## src/rtl/io_uart_tx_buffer.sv

```systemverilog
// rtl/io_uart_tx_buffer.sv - byte FIFO between core output strobe and an 8N1 UART transmitter
// Frames are sent LSB first; a pop on the stop-bit end edge gives back-to-back frames.
module io_uart_tx_buffer #(
  parameter int CLKS_PER_BIT = 868,
  parameter int FIFO_DEPTH   = 16,
  parameter int ADDR_W       = 4
) (
  input  logic        clk,
  input  logic        rst,
  input  logic        out_issued,
  input  logic [31:0] out_data,
  output logic        out_stall,
  output logic        txd,
  output logic        tx_busy,
  output logic [31:0] sent_count,
  output logic        overflow
);

  localparam int BAUD_W = (CLKS_PER_BIT > 2) ? $clog2(CLKS_PER_BIT) : 1;
  localparam logic [BAUD_W-1:0] BAUD_LAST  = BAUD_W'(CLKS_PER_BIT - 1);
  localparam logic [ADDR_W:0]   COUNT_FULL = (ADDR_W + 1)'(FIFO_DEPTH);

  typedef enum logic [1:0] {
    S_IDLE  = 2'd0,
    S_START = 2'd1,
    S_DATA  = 2'd2,
    S_STOP  = 2'd3
  } state_t;

  state_t r_state;
  state_t w_next_state;

  logic [7:0]        r_mem [FIFO_DEPTH];
  logic [ADDR_W-1:0] r_wr_ptr;
  logic [ADDR_W-1:0] r_rd_ptr;
  logic [ADDR_W:0]   r_count;
  logic              r_overflow;

  logic [BAUD_W-1:0] r_baud;
  logic [2:0]        r_bit_idx;
  logic [7:0]        r_shift;
  logic              r_txd;
  logic [31:0]       r_sent_count;

  logic              w_full;
  logic              w_empty;
  logic              w_push;
  logic              w_pop;
  logic              w_baud_end;
  logic              w_baud_run;
  logic              w_txd_next;
  logic              w_shift;
  logic              w_frame_done;
  logic [7:0]        w_head;
  logic [23:0]       w_unused_hi;

  assign w_full      = (r_count == COUNT_FULL);
  assign w_empty     = (r_count == '0);
  assign w_push      = out_issued && !w_full;
  assign w_head      = r_mem[r_rd_ptr];
  assign w_baud_end  = (r_baud == BAUD_LAST);
  assign w_unused_hi = out_data[31:8];

  always_ff @(posedge clk) begin
    if (w_push) begin
      r_mem[r_wr_ptr] <= out_data[7:0];
    end
  end

  // A push while full is dropped even when a pop frees a slot on the same edge.
  always_ff @(posedge clk) begin
    if (rst) begin
      r_wr_ptr   <= '0;
      r_rd_ptr   <= '0;
      r_count    <= '0;
      r_overflow <= 1'b0;
    end else begin
      if (w_push) begin
        r_wr_ptr <= r_wr_ptr + 1'b1;
      end
      if (w_pop) begin
        r_rd_ptr <= r_rd_ptr + 1'b1;
      end
      if (w_push && !w_pop) begin
        r_count <= r_count + 1'b1;
      end else if (!w_push && w_pop) begin
        r_count <= r_count - 1'b1;
      end
      if (out_issued && w_full) begin
        r_overflow <= 1'b1;
      end
    end
  end

  always_ff @(posedge clk) begin
    if (rst) begin
      r_state <= S_IDLE;
    end else begin
      r_state <= w_next_state;
    end
  end

  always_comb begin
    w_next_state = r_state;
    case (r_state)
      S_IDLE: begin
        if (!w_empty) begin
          w_next_state = S_START;
        end
      end
      S_START: begin
        if (w_baud_end) begin
          w_next_state = S_DATA;
        end
      end
      S_DATA: begin
        if (w_baud_end && (r_bit_idx == 3'd7)) begin
          w_next_state = S_STOP;
        end
      end
      S_STOP: begin
        if (w_baud_end) begin
          w_next_state = w_empty ? S_IDLE : S_START;
        end
      end
      default: w_next_state = S_IDLE;
    endcase
  end

  always_comb begin
    w_pop        = 1'b0;
    w_txd_next   = r_txd;
    w_shift      = 1'b0;
    w_frame_done = 1'b0;
    w_baud_run   = (r_state != S_IDLE);
    case (r_state)
      S_IDLE: begin
        w_txd_next = 1'b1;
        if (!w_empty) begin
          w_pop      = 1'b1;
          w_txd_next = 1'b0;
        end
      end
      S_START: begin
        if (w_baud_end) begin
          w_txd_next = r_shift[0];
        end
      end
      S_DATA: begin
        if (w_baud_end) begin
          w_shift    = 1'b1;
          w_txd_next = (r_bit_idx == 3'd7) ? 1'b1 : r_shift[1];
        end
      end
      S_STOP: begin
        if (w_baud_end) begin
          w_frame_done = 1'b1;
          w_pop        = !w_empty;
          w_txd_next   = w_empty;
        end
      end
      default: w_txd_next = 1'b1;
    endcase
  end

  always_ff @(posedge clk) begin
    if (rst) begin
      r_baud       <= '0;
      r_bit_idx    <= '0;
      r_shift      <= '0;
      r_txd        <= 1'b1;
      r_sent_count <= '0;
    end else begin
      r_txd <= w_txd_next;
      if (!w_baud_run || w_baud_end) begin
        r_baud <= '0;
      end else begin
        r_baud <= r_baud + 1'b1;
      end
      if (w_pop) begin
        r_shift <= w_head;
      end else if (w_shift) begin
        r_shift <= r_shift >> 1;
      end
      if (r_state == S_START) begin
        r_bit_idx <= '0;
      end else if (w_shift) begin
        r_bit_idx <= r_bit_idx + 1'b1;
      end
      if (w_frame_done) begin
        r_sent_count <= r_sent_count + 1'b1;
      end
    end
  end

  assign out_stall  = w_full;
  assign txd        = r_txd;
  assign tx_busy    = (r_state != S_IDLE);
  assign sent_count = r_sent_count;
  assign overflow   = r_overflow;

endmodule

```

## config.mk

```make
export PLATFORM = ihp-sg13g2
export DESIGN_NAME = io_uart_tx_buffer
export DESIGN_NICKNAME = d
export VERILOG_FILES = /design/src/rtl/io_uart_tx_buffer.sv
export SDC_FILE = /design/constraint.sdc
export NUM_CORES = 1
export LEC_CHECK = 0
export BUFFER_PORTS_ARGS = -buffer_cell sg13g2_buf_2
export CAP_MARGIN = 5
export CORE_MARGIN = 24
export CORE_UTILIZATION = 25
export DETAILED_ROUTE_END_ITERATION = 10
export GPL_ROUTABILITY_DRIVEN = 0
export PLACE_DENSITY = 0.45
export SLEW_MARGIN = 20
export SYNTH_ARGS = -nofsm -noshare
export SYNTH_HDL_FRONTEND = slang
export SYNTH_SLANG_ARGS = --single-unit
```

## constraint.sdc

```tcl
create_clock -name clk -period 1.91 [get_ports clk]
set_clock_uncertainty 0.1 [all_clocks]
set_input_delay 0.191 -clock clk [delete_from_list [all_inputs] [get_ports clk]]
set_output_delay 0.191 -clock clk [all_outputs]
set_load 0.02 [all_outputs]
```

# Yosys cells after proc, flatten, opt, wreduce, memory -nomap -nowiden
# Memories as Yosys holds them, arrays and structs flattened. A register that Yosys moved wholly into a read port is not among the register bits.
# Cells that the tools add are included.
[totals]
input_bits = 35
register_bits = 70
word_cells = 75
n_memories = 1
output_inout_bits = 36
ram_bits = 128
[classes]
add_sub_neg = 7
reduce_logical = 20
n_eq_ne = 11
n_mux = 26
[mem_list]
columns = ["name", "depth", "word_bits", "read_ports", "rd_ports_with_merged_regs", "write_ports", "line_no", "source"]
rows = [
  ["r_mem", 16, 8, 1, 1, 1, "33", "logic [7:0] r_mem [FIFO_DEPTH];"],
]
[op_table]
columns = ["cell", "n"]
rows = [
  ["$add 32x1->32 const B", 1],
  ["$mux 8", 2],
  ["$mux 1", 13],
  ["$add 10x1->10 const B", 1],
  ["$eq 10x10->1 const B", 1],
  ["$mux 5", 2],
  ["$ne 2x2->1 const B", 5],
  ["$add 4x1->4 const B", 2],
  ["$mux 2", 4],
  ["$mux 4", 2],
  ["$pmux 2 s4", 1],
  ["$reduce_bool 2->1", 3],
  ["$add 5x1->5 const B", 1],
  ["$eq 5x5->1 const B", 1],
  ["$logic_and 1x1->1", 5],
  ["$logic_not 1->1", 5],
  ["$logic_not 5->1", 1],
  ["$sub 5x1->5 const B", 1],
  ["$eq 2x2->1 const B", 2],
  ["$pmux 1 s4", 1],
  ["$reduce_and 4->1", 1],
  ["$reduce_or 2->1", 2],
  ["$add 3x1->3 const B", 1],
  ["$eq 3x3->1 const B", 1],
  ["other kinds (5)", 5],
]

# Depth between registers and ports, before layout
# Gate-level depths: netlist of the first run.
[logic_depth]
depth_word = 7
mapped_depth = 9
depth_no_buf = 6

# Worst setup path before layout of the first run
# OpenSTA, ideal clock, no wires.
[synth_timing]
kind = "reg2reg"
startpoint = "reg r_count[0]"
endpoint = "mem r_mem[14][0]"
path_stages_with_launch = 10
n_path_buf = 3
required_ps = 1691
setup_time_ps = 119
synth_period_minus_slack_ps = 1454
arrival_ps = 1235
setup_slack_ps = 456
path_cell_list = "dfrbpq_1 > buf_16 > nor4_2 > a21oi_2 > buf_8 > nor2b_2 > and2_2 > and3_2 > buf_8 > mux2_1"
[synth_via]
elab_chain_len = 5
[synth_rtl]
columns = ["item", "line_no", "source"]
rows = [
  ["start, declared", "36", "logic [ADDR_W:0] r_count;"],
  ["start signal, assigned", "85", "r_count <= r_count + 1'b1;"],
  ["start signal, assigned", "87", "r_count <= r_count - 1'b1;"],
  ["$eq 5x5->1", "57", "assign w_full = (r_count == COUNT_FULL);"],
  ["$logic_not 1->1", "59", "assign w_push = out_issued && !w_full;"],
  ["$logic_and 1x1->1", "59", ""],
  ["$mux 1", "65", "if (w_push) begin"],
  ["$mux 1 (not written as such)", "66", "r_mem[r_wr_ptr] <= out_data[7:0];"],
  ["end, declared", "33", ""],
]
# Every way passes these cells.

# Worst setup path after layout of the first run
[layout_timing]
startpoint = "reg r_baud[5]"
endpoint = "reg r_sent_count[28] (netlist: sent_count[28])"
[layout_via]
elab_chain_len = 3
[layout_rtl]
columns = ["item", "line_no", "source"]
rows = [
  ["start, declared", "39", "logic [BAUD_W-1:0] r_baud;"],
  ["start signal, assigned", "178", "r_baud <= r_baud + 1'b1;"],
  ["$eq 10x10->1", "61", "assign w_baud_end = (r_baud == BAUD_LAST);"],
  ["$mux 1", "156", "if (w_baud_end) begin"],
  ["$mux 1", "136", "case (r_state)"],
  ["end signal, assigned", "191", "r_sent_count <= r_sent_count + 1'b1;"],
  ["end, declared", "43", "logic [31:0] r_sent_count;"],
]
# Every way passes these cells.
# A chain may end at the register's enable or synchronous reset.

==> results of run 1 <==
[path summary, 6_finish.rpt]
path                    end  slack [ns]
min reg2reg        overflow        0.19
max          sent_count[28]        0.24
min            r_mem[11][2]        0.02
max reg2reg  sent_count[28]        0.24
[routing by layer]
metal / vias to the layer above / global-route usage (%) / wire length, um
Metal5: - / 0 / 0
Metal4: 0 / 0 / 84
Metal3: 26 / 7.38 / 15300
Metal2: 2753 / 8.53 / 15100
Metal1: 3392 / - / -
[what timing repair did]
action | CTS | global route
gates resized for setup | 0 | 0
hold buffers | 8 | 0
endpoints found under the setup margin | 0 | 12
endpoints found under the hold margin | 21 | 0
setup buffers | 0 | 2
[cells in the mapped netlist, drive strengths merged, types with 4 or more instances]
library cell  instances
dfrbpq              202
mux2                142
nor2                 78
buf                  69
nand2                50
nand3                32
xor2                 32
mux4                 27
o21ai                25
a21oi                21
xnor2                20
and2                 18
nand4                16
a22oi                12
nor3                 12
inv                  11
nor2b                11
nand2b               10
dlygate4sd2           8
and4                  5
or2                   5
and3                  4
nor4                  4
[layout make-up]
type | instances | area (sq um)
fill | 4659 | 50000
inverter | 11 | 59.9
clock buffer | 34 | 1430
timing repair buffer | 124 | 1120
tie | 202 | 1470
multi-input combinational | 530 | 7110
sequential | 202 | 9900
[logic make-up (layout without fill, tap and decap cells)]
kind of cell           Yosys count  after routing
multiplexers                   169            169
buffers and inverters           88            169
flip-flops                     202            202
other                            1            202
XOR/XNOR                        52             52
AO/OA/AOI/OAI                   61             61
AND/OR/NAND/NOR                248            248
[registers in the layout (all words and copies together) (netlist names), named ones only]
register	flops
sent_count	32
r_wr_ptr	4
r_baud	10
txd	1
r_shift	8
r_count	5
r_rd_ptr	4
overflow	1
r_bit_idx	3
r_mem	128
r_state	2
[worst max-delay path: cells and delay by family (launching register included)]
family	cells	cell delay, ns
flops	1	0.22
xor+xnor	1	0.13
buf+inv	1	0.16
simple gates	5	0.93
[stage by stage]
stage	setup slack, ns	utilization, %	area [sq um]	std cells
after floorplan	0.456	-	19500	1022
after global placement	0.133	27.4	19500	1059
after detailed placement	0.113	27.4	19500	1059
after CTS	0.0884	29.6	21100	1101
after global routing	0.0198	29.7	21100	1103
final	0.242	29.7	21100	1103
[where the power goes]
group,switching [mW],internal (mW)
Clock,1.28,2.38
Combinational,0.694,0.751
Sequential,0.183,6.29
Total,2.16,9.42
==> flow_summary.json, run 1 <==
{
  "crit_type": "flop to flop",
  "diodes": 0,
  "min_from": "out_data[2]",
  "synth_xor_area_share_pct": 4.18,
  "synth_area_leaders": "dfrbpq_1 (55%), mux2_1 (14%), mux4_1 (5.7%)",
  "die_x_um": 317,
  "rows": 70,
  "fanout_violations": 0,
  "relSlewSlack_pct": 83.3,
  "rr_worst_depth": 7,
  "viasPerCell": 5.59,
  "drt-pass1-iter-count": 4,
  "grt_antenna_before_repair": 0,
  "grt_pass1_wl_um": 47200,
  "reg2reg_from": "r_baud[5]",
  "synth_comb_area_leader": "multiplexers",
  "hold_viol": 0,
  "synthFlopType": "dfrbpq_1",
  "synth_seq_cells": 202,
  "cp_data_required_time_ns": 1.99,
  "cts_root_buf": "buf_8",
  "routedWlPerCell_um": 27.7,
  "nNetsFinal": 1137,
  "synthSimpleGateAreaFrac_pct": 12.0,
  "setup_violations": 0,
  "numPortBuffers": 46,
  "finalCritPeriodShare_pct": 87.3,
  "dr.first_iter.drc_count": 216,
  "syn2layout_area_growth_pct": 16.8,
  "synth_compound_area_share_pct": 3.27,
  "timing.hold.ws_ns": 0.0230,
  "fin_tns_setup_ns": 0,
  "ys_seq_area_share_pct": 54.8,
  "track_usage_pct": 3.96,
  "vias": 6171,
  "startpoint_type": "flop",
  "max_cap_violations": 0,
  "crit_top_cell": "nand4_1",
  "cts_buffers": 31,
  "die_height_um": 317,
  "synth.mux.area_fraction_pct": 20.0,
  "clk_pin_slew_worst_paths_ns": 0.03,
  "grt_max_degree": 9,
  "final_cell_mix": "dfrbpq_1 (202), tiehi (202), mux2_1 (142)",
  "status": "finished clean",
  "dp_hpwl_um": 22500,
  "crit_fanout": 8,
  "ir_drop_mv": 5.69,
  "power.static_leakage_nw": 3230,
  "tightest_slew_ns": 0.418,
  "worstSkewPairLatency_ns": 0.31,
  "tritoncts": "built",
  "synth_area_per_cell_sq_um": 22.0,
  "crit_path_top_delay_cell": "nor4_2",
  "ant_nets": 0,
  "grt_pass1_vias": 6796,
  "yosysTopAreaCellShare_pct": 54.8,
  "n_tap_cell": 0,
  "crit_arrival_ns": 1.75,
  "drv_slew": 0,
  "power_density_nw_per_um2": 549,
  "h-tree-depth": 2,
  "cp-startpoint": "r_baud[5]",
  "synth_area_leader_cell": "dfrbpq_1",
  "clock_path_buffers": 3,
  "path_cells": "and4_1, nand4_1, nor4_2, buf_8, nand4_1, xor2_1, nor2_1",
  "layout-drive-gt1-share_pct": 10.1,
  "fin_crit_ns": 1.67,
  "ys_types": 40,
  "endpoint_kind": "flop",
  "die_area_sq_um": 100000,
  "synthCells": 821,
  "grt_overflow_total": 0,
  "min_path_type": "primary input to flop",
  "hold_path_depth": 2,
  "syn_area_sq_um": 18100,
  "yosys_warnings": 1,
  "fmax_ghz": 0.599,
  "wirelength_um": 30500,
  "rsz0062_at_grt": "no",
  "io-pin-count": 71,
  "clkSinkCount": 202,
  "coreArea_sq_um": 71100,
  "cpPeakStageDelay_ns": 0.31,
  "total_power_mw": 11.6,
  "drc": 0,
  "initial_core_util_pct": 25.4
}
No activity file was read; power rests on OpenSTA's default activity.
==> run 2: changes to the inputs <==
Settings changed: RECOVER_POWER set to 25.
==> flow_summary.json, run 2 (synthesis gave the netlist of run 1 again) <==
{
  "status": "finished clean",
  "crit_arrival_ns": 1.79,
  "n_tap_cell": 0,
  "startpoint_type": "flop",
  "min_path_type": "primary input to flop",
  "relSlewSlack_pct": 83.3,
  "setup_violations": 0,
  "crit_type": "flop to flop",
  "cts_root_buf": "buf_8",
  "crit_path_top_delay_cell": "dfrbpq_1",
  "hold_viol": 0,
  "finalCritPeriodShare_pct": 90.1,
  "max_cap_violations": 0,
  "drv_slew": 0,
  "fin_crit_ns": 1.72,
  "fillers": 4666,
  "ctsResizeCount": 0,
  "top_register": "r_mem",
  "ant_nets": 0,
  "wl_metal2_um": 15100,
  "clock_path_buffers": 3,
  "viasPerCell": 5.60,
  "total_power_mw": 11.6,
  "final_cell_mix": "dfrbpq_1 (202), tiehi (202), mux2_1 (142)",
  "coreArea_sq_um": 71100,
  "grt_antenna_before_repair": 0,
  "cts_buffers": 31,
  "cpPeakStageDelay_ns": 0.22,
  "multi_input_area_sq_um": 7110,
  "rr_worst_depth": 9,
  "ir_drop_mv": 4.67,
  "cp_data_required_time_ns": 1.98,
  "rsz0062_at_grt": "no",
  "track_usage_pct": 3.96,
  "reg2reg_slack_ns": 0.19,
  "syn2layout_area_growth_pct": 16.3,
  "tightest_slew_ns": 0.418,
  "initial_core_util_pct": 25.4,
  "h-tree-depth": 2,
  "dp_hpwl_um": 22500,
  "tritoncts": "built",
  "power.static_leakage_nw": 3230,
  "metal4_length_um": 98,
  "path_cells": "and4_1, nand4_1, buf_1, o21ai_1, buf_2, buf_1, nand3_1, xor2_1, nor2_1",
  "clk_pin_slew_worst_paths_ns": 0.03,
  "grt_max_degree": 9,
  "die_height_um": 317,
  "grt_overflow_total": 0,
  "routedWlPerCell_um": 27.6,
  "hold_path_depth": 2,
  "die_x_um": 317,
  "endpoint_kind": "flop",
  "drc": 0,
  "io-pin-count": 71,
  "fanout_violations": 0,
  "power_density_nw_per_um2": 551,
  "drt-pass1-iter-count": 4,
  "wl_metal3_um": 15300,
  "die_area_sq_um": 100000,
  "fin_tns_setup_ns": 0,
  "crit_top_cell": "buf_1",
  "dr.first_iter.drc_count": 200,
  "largest_reg_flops": 128,
  "numPortBuffers": 46,
  "layout-drive-gt1-share_pct": 6.71,
  "rows": 70,
  "fmax_ghz": 0.581,
  "diodes": 0,
  "grt_pass1_vias": 6796,
  "clkSinkCount": 202,
  "worstSkewPairLatency_ns": 0.31,
  "wirelength_um": 30500,
  "seq_area_sq_um": 9900,
  "nNetsFinal": 1137,
  "crit_fanout": 8,
  "grt_pass1_wl_um": 47200,
  "vias": 6177
}
==> run 2: final timing paths <==
path,startpoint,end
max,r_baud[5],r_rd_ptr[1]
min,out_data[2],r_mem[11][2]
max reg2reg,r_baud[5],r_rd_ptr[1]
min reg2reg,overflow,overflow
==> run 2: layout make-up <==
| cell class | instances | share of cell area, % |
|---|---|---|
| tie | 202 | 6.98 |
| timing repair buffer | 124 | 5.01 |
| multi-input combinational | 530 | 33.8 |
| clock buffer | 34 | 6.82 |
| sequential | 202 | 47.1 |
| inverter | 11 | 0.285 |
==> run 2: per-layer routing <==
| metal | track usage, % | vias up | share of wire [%] |
|---|---|---|---|
| Metal1 | - | 3387 | - |
| Metal2 | 8.53 | 2763 | 49 |
| Metal3 | 7.38 | 27 | 50 |
| Metal4 | 0 | 0 | 0.32 |
| Metal5 | 0 | - | 0 |
==> run 2: power breakdown <==
group	switching (mW)	total, mW	internal (mW)
logic	0.691	1.44	0.748
clock network	1.28	3.67	2.38
registers	0.184	6.47	6.29
total	2.15	11.6	9.42
==> run 2: stage by stage <==
step           area [sq um]  setup slack [ns]  utilization, %  hold WS [ns]  std cells
5_1_grt               21000            0.0103            29.5       0.00411       1103
3_3_place_gp          19500             0.133            27.4         0.174       1059
4_1_cts               21100            0.0884            29.6       0.00259       1101
2_1_floorplan         19500             0.456               -         0.173       1022
6_report              21000             0.189            29.5        0.0230       1103
3_5_place_dp          19500             0.113            27.4         0.180       1059
==> run 2: worst max-delay path, delay by kind of cell (launching register included) <==
| kind | cells | cell delay, ns |
|---|---|---|
| simple gates | 4 | 0.59 |
| buf+inv | 3 | 0.42 |
| flops | 1 | 0.22 |
| compound gates | 1 | 0.13 |
| xor+xnor | 1 | 0.11 |
==> run 2: repair_timing <==
action	CTS	global route
setup buffers	0	2
endpoints found under the setup margin	0	12
hold buffers	8	0
hold endpoints to repair	21	0
